$ cat src/rtl/nibble_add_unit.sv
`default_nettype none
// ============================================================================
//  Module      : nibble_add_unit
//  Description : Unsigned WIDTH-bit ripple-carry adder with a zero-latency
//                (WIDTH+1)-bit sum/carry output, plus registered sum, carry
//                and valid outputs. Optional saturating carry-event counter
//                enabled with macro NIBBLE_ADD_CARRY_CNT_EN.
//  Revision    : 1.0 - initial release
// ============================================================================
module nibble_add_unit #(
    parameter int WIDTH = 4
) (
    input  logic             clk,
    input  logic             rst,
    input  logic [WIDTH-1:0] x,
    input  logic [WIDTH-1:0] y,
    input  logic             en,
    output logic [WIDTH:0]   sum,
    output logic             cout,
    output logic [WIDTH:0]   sum_q,
    output logic             cout_q,
    output logic             valid_q,
    output logic [7:0]       carry_cnt
);

    // Carry chain: w_c[i] is the carry into bit i; w_c[0] is tied low.
    logic [WIDTH:0]   w_c;
    logic [WIDTH-1:0] w_s;

    logic [WIDTH:0]   r_sum_q;
    logic             r_cout_q;
    logic             r_valid_q;

    assign w_c[0] = 1'b0;

    generate
        for (genvar i = 0; i < WIDTH; i++) begin : g_fa
            // Full-adder cell: sum bit is the 3-input XOR, carry is majority.
            assign w_s[i]   = x[i] ^ y[i] ^ w_c[i];
            assign w_c[i+1] = (x[i] & y[i]) | (x[i] & w_c[i]) | (y[i] & w_c[i]);
        end
    endgenerate

    // Final carry becomes the top sum bit, so the result never wraps.
    assign sum  = {w_c[WIDTH], w_s};
    assign cout = w_c[WIDTH];

    // Capture sum/carry when enabled; valid tracks the enable one cycle late.
    always_ff @(posedge clk or posedge rst) begin
        if (rst) begin
            r_sum_q   <= '0;
            r_cout_q  <= 1'b0;
            r_valid_q <= 1'b0;
        end else begin
            if (en) begin
                r_sum_q  <= sum;
                r_cout_q <= cout;
            end
            r_valid_q <= en;
        end
    end

    assign sum_q   = r_sum_q;
    assign cout_q  = r_cout_q;
    assign valid_q = r_valid_q;

`ifdef NIBBLE_ADD_CARRY_CNT_EN
    logic [7:0] r_carry_cnt;

    // Count enabled cycles that produce a carry, saturating at all-ones.
    always_ff @(posedge clk or posedge rst) begin
        if (rst) begin
            r_carry_cnt <= 8'h00;
        end else if (en && cout && (r_carry_cnt != 8'hFF)) begin
            r_carry_cnt <= r_carry_cnt + 8'h01;
        end
    end

    assign carry_cnt = r_carry_cnt;
`else
    assign carry_cnt = 8'h00;
`endif

endmodule
`default_nettype wire

$ cat config.mk
export PLATFORM = ihp-sg13g2
export DESIGN_NAME = nibble_add_unit
export DESIGN_NICKNAME = d
export VERILOG_FILES = /design/src/rtl/nibble_add_unit.sv
export SDC_FILE = /design/constraint.sdc
export NUM_CORES = 1
export LEC_CHECK = 0
export CAP_MARGIN = 0
export CORE_AREA = 25 25 88 91
export CTS_CLUSTER_DIAMETER = 40
export CTS_CLUSTER_SIZE = 8
export DETAILED_ROUTE_END_ITERATION = 16
export DIE_AREA = 0 0 113 116
export DONT_BUFFER_PORTS = 1
export GPL_TIMING_DRIVEN = 0
export SLEW_MARGIN = 20
export SYNTH_ARGS = -nofsm -noshare
export SYNTH_HDL_FRONTEND = slang
export SYNTH_SLANG_ARGS = --single-unit
$ cat constraint.sdc
create_clock -name clk -period 0.8 [get_ports clk]
set_input_delay 0.04 -clock clk [delete_from_list [all_inputs] [get_ports clk]]
set_output_delay 0.04 -clock clk [all_outputs]
set_load 0.05 [all_outputs]
==> flow_metrics.tcl, run 1 <==
set metrics [dict create \
    critPathKind "input port to register" \
    synth_seq_cells 6 \
    finalClockSkew_ns 0 \
    max-cap-violations 0 \
    grt-ovfl-total 0 \
    wl_metal3_um 865 \
    tightestPinTransition_ns 0.517 \
    drt_wl_total_mm 2.01 \
    hp-class "input port to register" \
    netlist_area_um2 760 \
    synth_compound_area_frac 0.0930 \
    hpwl_mm 1.82 \
    synth_xor_area_frac 0.134 \
    clockBufferDepth 2 \
    finalPower_mw 0.940 \
    synth.mux.area_fraction 0.0716 \
    die_y_um 116 \
    cp.arrival_ns 0.86 \
    yosysTopAreaCell "dfrbpq_1" \
    port_buffers 0 \
    fmax_ghz 1.20 \
    cp-start-kind "input port" \
    drc 0 \
    synth_cells 53 \
    die_w_um 113 \
    slew_headroom 0.794 \
    worstPathMaxFanout 4 \
    period_needed_ns 0.837 \
    clk_latency_ns 0.14 \
    clk_pin_slew_ns 0.04 \
    critical_path_required_ns 0.82 \
    cts_made_buffers 3 \
    antenna_found_initial 0 \
    seq_power_share 0.590 \
    worst_slack_ns -0.0367 \
    io_pins 32 \
    hold_viol 0 \
    antenna_cells 0 \
    clkSinkCount 6 \
    num_tap_cells 0 \
    drt-metal2-wl_mm 1.14 \
    grt_first_pass_wirelength_mm 2.86 \
    dieArea_um2 13100 \
    rsz0062_at_grt "true" \
    core-area_um2 4010 \
    synth-simple-area-share 0.184 \
    core.rowCount 17 \
    gp_congestion 0.510 \
    finalHoldWorstSlack_ns 0.0530 \
    post-place-ws_ns -0.215 \
    drtIter0Drc 28 \
    grt_use_total 0.0222 \
    syn_area_per_cell_um2 14.3 \
    synth_cell_types 20 \
    num_vias 334 \
    timing.final.crit_share 1.05 \
    synth_top_cell_area_share 0.387 \
    synth_comb_area_leader "simple AND/OR/NAND/NOR gates" \
    sw_frac_of_total 0.356 \
    switchingPower_mw 0.335 \
    failed_checks "negative setup slack" \
    avgViaCountPerCell 4.99 \
    fin_nets 80 \
    cp-end-kind "register" \
    leakagePower_nw 194 \
    p_int_mw 0.605 \
    irDropWorstVdd_uv 902 \
    pwr-share-comb 0.267 \
    synth_seq_area_share 0.387 \
    placed_cell_area_um2 822 \
    yosysWarnings 1 \
    drv_fanout 0 \
    htree_levels 1 \
    initial_core_util 0.190 \
    root_buffer "buf_2" \
    final_area_um2 902 \
    filler_cell_count 303 \
    drive_gt1_frac 0.134 \
    grt_pass1_vias 375 \
    p_clk_frac 0.143 \
    status "finished, violations left" \
    avgRoutedWirePerCell_um 30.0 \
    power.density_nw_per_um2 1040 \
    synthTopCellsByArea "dfrbpq_1 (39%), buf_1 (9.5%), xnor2_1 (7.6%)" \
    antenna_left 0 \
    cts_tree "built" \
    area_delta_synth_final_pct 18.6 \
    first_pass_iters 3 \
    grt_max_degree 9 \
    slew_viol_final 0 \
    finalSetupViolCount 2 \
    wl_metal4_um 0 \
]
==> layout make-up <==
| class | instances | area, µm² | share of cell area |
|---|---|---|---|
| clock buffers | 3 | 27.2 | 0.0302 |
| tie cells | 8 | 58.1 | 0.0644 |
| multi-input cells | 33 | 374 | 0.414 |
| repair buffers | 4 | 38.1 | 0.0423 |
| inverters | 2 | 10.9 | 0.0121 |
| plain buffers | 11 | 99.8 | 0.111 |
| flip-flops and latches | 6 | 294 | 0.326 |
==> Yosys cell counts <==
| cell type | n |
|---|---|
| buf_1 | 10 |
| dfrbpq_1 | 6 |
| nor2_1 | 4 |
| o21ai_1 | 4 |
| xnor2_1 | 4 |
| mux2_1 | 3 |
| nand2_1 | 3 |
| nand3_1 | 3 |
| xor2_1 | 3 |
| inv_1 | 2 |
| nand2b_1 | 2 |
| a21oi_1 | 1 |
| a221oi_1 | 1 |
| a22oi_1 | 1 |
| buf_2 | 1 |
| nor2_2 | 1 |
| nor4_1 | 1 |
| or2_1 | 1 |
| or3_1 | 1 |
| tielo | 1 |
==> what timing repair did <==
item / in CTS / in global routing
gates resized for setup: 4 / 1
setup buffers: 1 / 1
pin swaps: 1 / 3
endpoints found under the hold margin: 1 / 0
hold buffers: 1 / 0
endpoints found under the setup margin: 3 / 3
==> registers in the layout (all words and copies together) (netlist names) <==
| name | count |
|---|---|
| valid_q | 1 |
| cout_q | 1 |
| sum_q | 4 |
==> stage by stage <==
stage	utilization	cells	TNS, ns
after CTS	0.222	66	-0.103
after detailed placement	0.205	61	-0.436
after global placement	0.203	60	-0.408
after floorplan	-	60	-0.131
final	0.225	67	-0.0504
after global routing	0.225	67	-0.148
==> power by group through the flow <==
stage	clock network [mW]	registers (mW)	logic, mW
2_1_floorplan	0	0.549	0.211
3_3_place_gp	0	0.564	0.231
3_5_place_dp	0	0.564	0.235
4_1_cts	0.137	0.561	0.250
5_1_grt	0.155	0.564	0.271
6_report	0.135	0.555	0.251
==> layout by cell type, fill, tap and decap left out, drive strengths merged <==
cell	synthesis	layout
nand2	3	3
a22oi	1	1
dlygate4sd3	0	1
xnor2	4	4
tielo	1	8
or3	1	1
nor2	5	5
buf	11	17
or2	1	1
xor2	3	3
o21ai	4	4
a21oi	1	1
nor4	1	1
dfrbpq	6	6
nand2b	2	2
inv	2	2
a221oi	1	1
nand3	3	3
mux2	3	3
==> final timing paths <==
| path | from | end | slack (ns) | cells past startpoint |
|---|---|---|---|---|
| worst max register to register | sum_q[3] | sum_q[3] | 0.12 | 3 |
| worst min register to register | cout_q | cout_q | 0.46 | 2 |
| max in group asynchronous | rst | sum_q[1] | 0.63 | 1 |
| worst min-delay path | y[3] | cout_q | 0.05 | 2 |
| worst max-delay path | y[0] | sum_q[2] | -0.04 | 4 |
| min in group asynchronous | rst | sum_q[2] | 0.15 | 1 |
==> cells by family (layout without fill, tap and decap cells) <==
group,after synthesis,in the layout
other,1,8
buffers and inverters,13,20
XOR/XNOR,7,7
flip-flops,6,6
AND/OR/NAND/NOR,16,16
AO/OA/AOI/OAI,7,7
multiplexers,3,3
==> worst max-delay path, stage by stage <==
cell and delay [ns]:
a22oi_1 0.08, nor2_2 0.11, xnor2_1 0.44, mux2_1 0.19
==> routing by layer <==
layer	up-vias	track usage	part of all wire
Metal2	142	0.0552	0.57
Metal1	192	-	-
Metal5	-	0	0
Metal4	0	0	0
Metal3	0	0.0356	0.43
(Power assumes the default switching activity.)
==> run 2, diff against run 1 <==
- CELL_PAD_IN_SITES_DETAIL_PLACEMENT: not set -> 0
- CELL_PAD_IN_SITES_GLOBAL_PLACEMENT: not set -> 1
- PLACE_DENSITY_LB_ADDON: not set -> 0.1
==> flow_metrics.tcl, run 2 (synthesized netlist as in run 1, its figures left out) <==
set metrics [dict create \
    clkSinkCount 6 \
    timing.final.crit_share 1.02 \
    clockBufferDepth 2 \
    min_to "cout_q" \
    finalClockSkew_ns 0 \
    gp_congestion 0.498 \
    cts_made_buffers 3 \
    critical_path_required_ns 0.76 \
    critPathBufInv 1 \
    r2r_start "sum_q[3]" \
    cpMostUsedCell "nor2_2" \
    sw_frac_of_total 0.356 \
    fin_util 0.231 \
    critical-path-top-delay-family "compound AO/OA/AOI/OAI gates" \
    finalHoldWorstSlack_ns 0.0511 \
    tightestPinTransition_ns 0.503 \
    final_cell_count_no_fill 70 \
    grt_max_degree 9 \
    drive_gt1_frac 0.129 \
    port_buffers 0 \
    drc 0 \
    num_vias 341 \
    cts_tree "built" \
    worstPathMaxFanout 3 \
    rr_worst_depth 3 \
    failed_checks "negative setup slack" \
    area_delta_synth_final_pct 21.7 \
    avgRoutedWirePerCell_um 28.6 \
    grt-ovfl-total 0 \
    critPathKind "input port to primary output" \
    drv_fanout 0 \
    p_clk_frac 0.144 \
    first_pass_iters 3 \
    die_y_um 116 \
    num_tap_cells 0 \
    crit_chain "a22oi_1, nor2_2, a221oi_1, nor2_2, buf_8" \
    fin_nets 83 \
    die_w_um 113 \
    wl_metal4_um 0 \
    worst_slack_ns -0.0131 \
    hold_path_startpoint "y[3]" \
    clk_latency_ns 0.14 \
    max_stage_delay_ns 0.22 \
    power.density_nw_per_um2 1020 \
    antenna_left 0 \
    slew_viol_final 0 \
    grt_first_pass_wirelength_mm 3.00 \
    pwr-share-comb 0.270 \
    clk_pin_slew_ns 0.04 \
    final_cell_mix "buf_1 (14), tielo (8), dfrbpq_1 (6)" \
    finalSetupViolCount 2 \
    hp-class "input port to register" \
    fmax_ghz 1.23 \
    final_common_cell "buf_1" \
    io_pins 32 \
    antenna_found_initial 0 \
    cp-start-kind "input port" \
    avgViaCountPerCell 4.87 \
    drt_wl_total_mm 2.00 \
    hold_viol 0 \
    core-area_um2 4010 \
    hpwl_mm 1.76 \
    seq_power_share 0.586 \
    cp-end-kind "primary output" \
    grt_pass1_vias 379 \
    wl_metal3_um 817 \
    slew_headroom 0.799 \
    drt-metal2-wl_mm 1.18 \
    p_int_mw 0.608 \
    core.rowCount 17 \
    dieArea_um2 13100 \
    regToRegSetupSlack_ns 0.11 \
    status "finished, violations left" \
    htree_levels 1 \
    cp.arrival_ns 0.77 \
    switchingPower_mw 0.337 \
    leakagePower_nw 193 \
    period_needed_ns 0.813 \
    drtIter0Drc 11 \
    root_buffer "buf_2" \
    irDropWorstVdd_uv 1520 \
    critical_path.slowest_cell "a221oi_1" \
    max-cap-violations 0 \
    place_inst 61 \
    grt_use_total 0.0226 \
    initial_core_util 0.190 \
    finalPower_mw 0.945 \
    largest_reg_flops 4 \
    holdPathStages 2 \
    antenna_cells 0 \
    rsz0062_at_grt "true" \
    r2r-end "sum_q[3]" \
]
run 2: worst max-delay path by stage:
stage | startpoint | end | slack, ns | cells past startpoint
2_1_floorplan | y[0] | sum_q[2] | -0.09 | 4
3_3_place_gp | y[0] | sum_q[2] | -0.22 | 4
3_5_place_dp | y[0] | sum_q[2] | -0.21 | 4
4_1_cts | x[0] | sum_q[2] | -0.05 | 4
5_1_grt | y[0] | sum[4] | -0.09 | 5
6_report | y[0] | sum[4] | -0.01 | 5
run 2: repair_timing:
item                                    CTS  global route
endpoints found under the setup margin    3             4
gates resized for setup                   4             1
endpoints found under the hold margin     1             0
pin swaps                                 4             6
setup buffers                             2             3
hold buffers                              1             0
run 2: area by class of cell:
| class | count | area [µm²] |
|---|---|---|
| Sequential cell | 6 | 294 |
| Multi-Input combinational cell | 33 | 376 |
| Clock buffer | 3 | 27.2 |
| Tie cell | 8 | 58.1 |
| Fill cell | 300 | 3080 |
| Timing Repair Buffer | 7 | 59.9 |
| Inverter | 2 | 10.9 |
| Buffer | 11 | 99.8 |
run 2: per-layer routing:
metal,vias to the layer above,share of wire,global-route usage
Metal5,-,0,0
Metal4,0,0,0
Metal3,0,0.41,0.0333
Metal2,142,0.59,0.0598
Metal1,199,-,-
run 2: metrics by stage:
step	cell area [µm²]	TNS, ns	worst slack, ns
final	925	-0.0214	-0.0131
after global routing	925	-0.249	-0.0924
after CTS	898	-0.103	-0.0548
after detailed placement	822	-0.442	-0.209
after global placement	815	-0.463	-0.225
after floorplan	815	-0.131	-0.0891
run 2: power groups by stage:
| stage | registers, mW | logic (mW) | clock network, mW |
|---|---|---|---|
| floorplan | 0.549 | 0.211 | 0 |
| global placement | 0.562 | 0.236 | 0 |
| detailed placement | 0.562 | 0.235 | 0 |
| CTS | 0.558 | 0.252 | 0.141 |
| global route | 0.561 | 0.279 | 0.160 |
| finish | 0.554 | 0.256 | 0.136 |
==> run 3, diff against run 2 <==
- HOLD_SLACK_MARGIN: not set -> 0.12
==> flow_metrics.tcl, run 3 (synthesized netlist as in run 1, its figures left out) <==
set metrics [dict create \
    status "finished, violations left" \
    failed_checks "negative setup slack" \
    final_area_um2 974 \
    cp-start-kind "input port" \
    slew_headroom 0.798 \
    critical-path-top-delay-family "XOR/XNOR gates" \
    num_vias 346 \
    clkSinkCount 6 \
    cp.arrival_ns 0.83 \
    antenna_found_initial 0 \
    clockBufferDepth 2 \
    port_buffers 0 \
    placed_cell_area_um2 822 \
    rsz0062_at_grt "true" \
    slew_viol_final 0 \
    place_inst 61 \
    hold_path_startpoint "x[2]" \
    gp_congestion 0.498 \
    die_y_um 116 \
    crit_chain "a22oi_1, nor2_2, xnor2_1, mux2_1" \
    holdPathStages 3 \
    clk_latency_ns 0.14 \
    max_stage_delay_ns 0.42 \
    irDropWorstVdd_uv 1470 \
    rr_worst_depth 3 \
    largest_reg_flops 4 \
    fin_util 0.243 \
    finalClockSkew_ns 0 \
    clk_pin_slew_ns 0.04 \
    hold_viol 0 \
    regToRegSetupSlack_ns 0.11 \
    die_w_um 113 \
    timing.final.crit_share 1.01 \
    critPathKind "input port to register" \
    num_tap_cells 0 \
    finalSetupViolCount 2 \
    critPathBufInv 0 \
    tns_ns -0.0131 \
    post-place-ws_ns -0.209 \
    core.rowCount 17 \
    hpwl_mm 1.76 \
    antenna_left 0 \
    r2r-end "sum_q[3]" \
    drtIter0Drc 11 \
    critical_path.slowest_cell "xnor2_1" \
    root_buffer "buf_2" \
    drv_fanout 0 \
    grt_max_degree 9 \
    tightestPinTransition_ns 0.506 \
    finalPower_mw 0.954 \
    finalHoldWorstSlack_ns 0.141 \
    filler_cell_count 297 \
    leakagePower_nw 191 \
    dieArea_um2 13100 \
    r2r_start "sum_q[3]" \
    min_to "sum_q[3]" \
    fmax_ghz 1.24 \
    critical_path_required_ns 0.82 \
    final_cell_count_no_fill 73 \
    io_pins 32 \
    avgRoutedWirePerCell_um 27.5 \
    core-area_um2 4010 \
    drc 0 \
    drt_wl_total_mm 2.01 \
    antenna_cells 0 \
    first_pass_iters 3 \
    grt_first_pass_wirelength_mm 2.99 \
    final_common_cell "buf_1" \
    avgViaCountPerCell 4.74 \
    grt_use_total 0.0225 \
    grt_pass1_vias 377 \
    final_cell_mix "buf_1 (14), tielo (8), dfrbpq_1 (6)" \
    grt-ovfl-total 0 \
    htree_levels 1 \
    cp-end-kind "register" \
    cp.depth 4 \
    cts_tree "built" \
    period_needed_ns 0.810 \
    hp-class "input port to register" \
    worst_slack_ns -0.00956 \
    fin_nets 86 \
    cts_made_buffers 3 \
    power.density_nw_per_um2 979 \
    initial_core_util 0.190 \
    area_delta_synth_final_pct 28.2 \
    drive_gt1_frac 0.123 \
    worstPathMaxFanout 3 \
    max-cap-violations 0 \
]
-- run 3: cell types whose count changed in the layout (fill, tap and decap cells not counted), sizes merged --
cell / previous run / this run
dlygate4sd3: 1 / 4
-- run 3: routing by layer --
metal	GRT usage	up-vias	routed length, µm
Metal5	0	-	0
Metal4	0	0	0
Metal3	0.0328	0	814
Metal2	0.0601	141	1200
Metal1	-	205	-
-- run 3: layout make-up --
| class | instances | area (µm²) | area share |
|---|---|---|---|
| clock buffer | 3 | 27.2 | 0.0279 |
| timing repair buffer | 10 | 109 | 0.112 |
| buffer | 11 | 99.8 | 0.102 |
| multi-input combinational | 33 | 376 | 0.385 |
| tie | 8 | 58.1 | 0.0596 |
| sequential | 6 | 294 | 0.302 |
| inverter | 2 | 10.9 | 0.0112 |
-- run 3: repair_timing --
| item | in CTS | in global routing |
|---|---|---|
| endpoints found under the setup margin | 3 | 4 |
| setup buffers | 2 | 3 |
| hold endpoints to repair | 2 | 0 |
| pin swaps | 4 | 6 |
| gates resized for setup | 4 | 1 |
| hold buffers | 4 | 0 |
-- run 3: how the worst max path moves through the flow --
stage,from,to
2_1_floorplan,y[0],sum_q[2]
3_3_place_gp,y[0],sum_q[2]
3_5_place_dp,y[0],sum_q[2]
4_1_cts,x[0],sum_q[2]
5_1_grt,y[0],sum[4]
6_report,y[0],sum_q[2]
-- run 3: worst reg2reg max path: cells and delay by family (launching register included) --
| family | cells | stage delay (ns) |
|---|---|---|
| AO/OA/AOI/OAI | 1 | 0.05 |
| AND/OR/NAND/NOR | 2 | 0.19 |
| flip-flops | 1 | 0.33 |
-- run 3: power by group --
group | total [mW] | internal (mW) | switching (mW)
clock | 0.136 | 0.0735 | 0.0623
combinational | 0.264 | 0.0856 | 0.179
sequential | 0.554 | 0.457 | 0.0967
total | 0.954 | 0.616 | 0.338
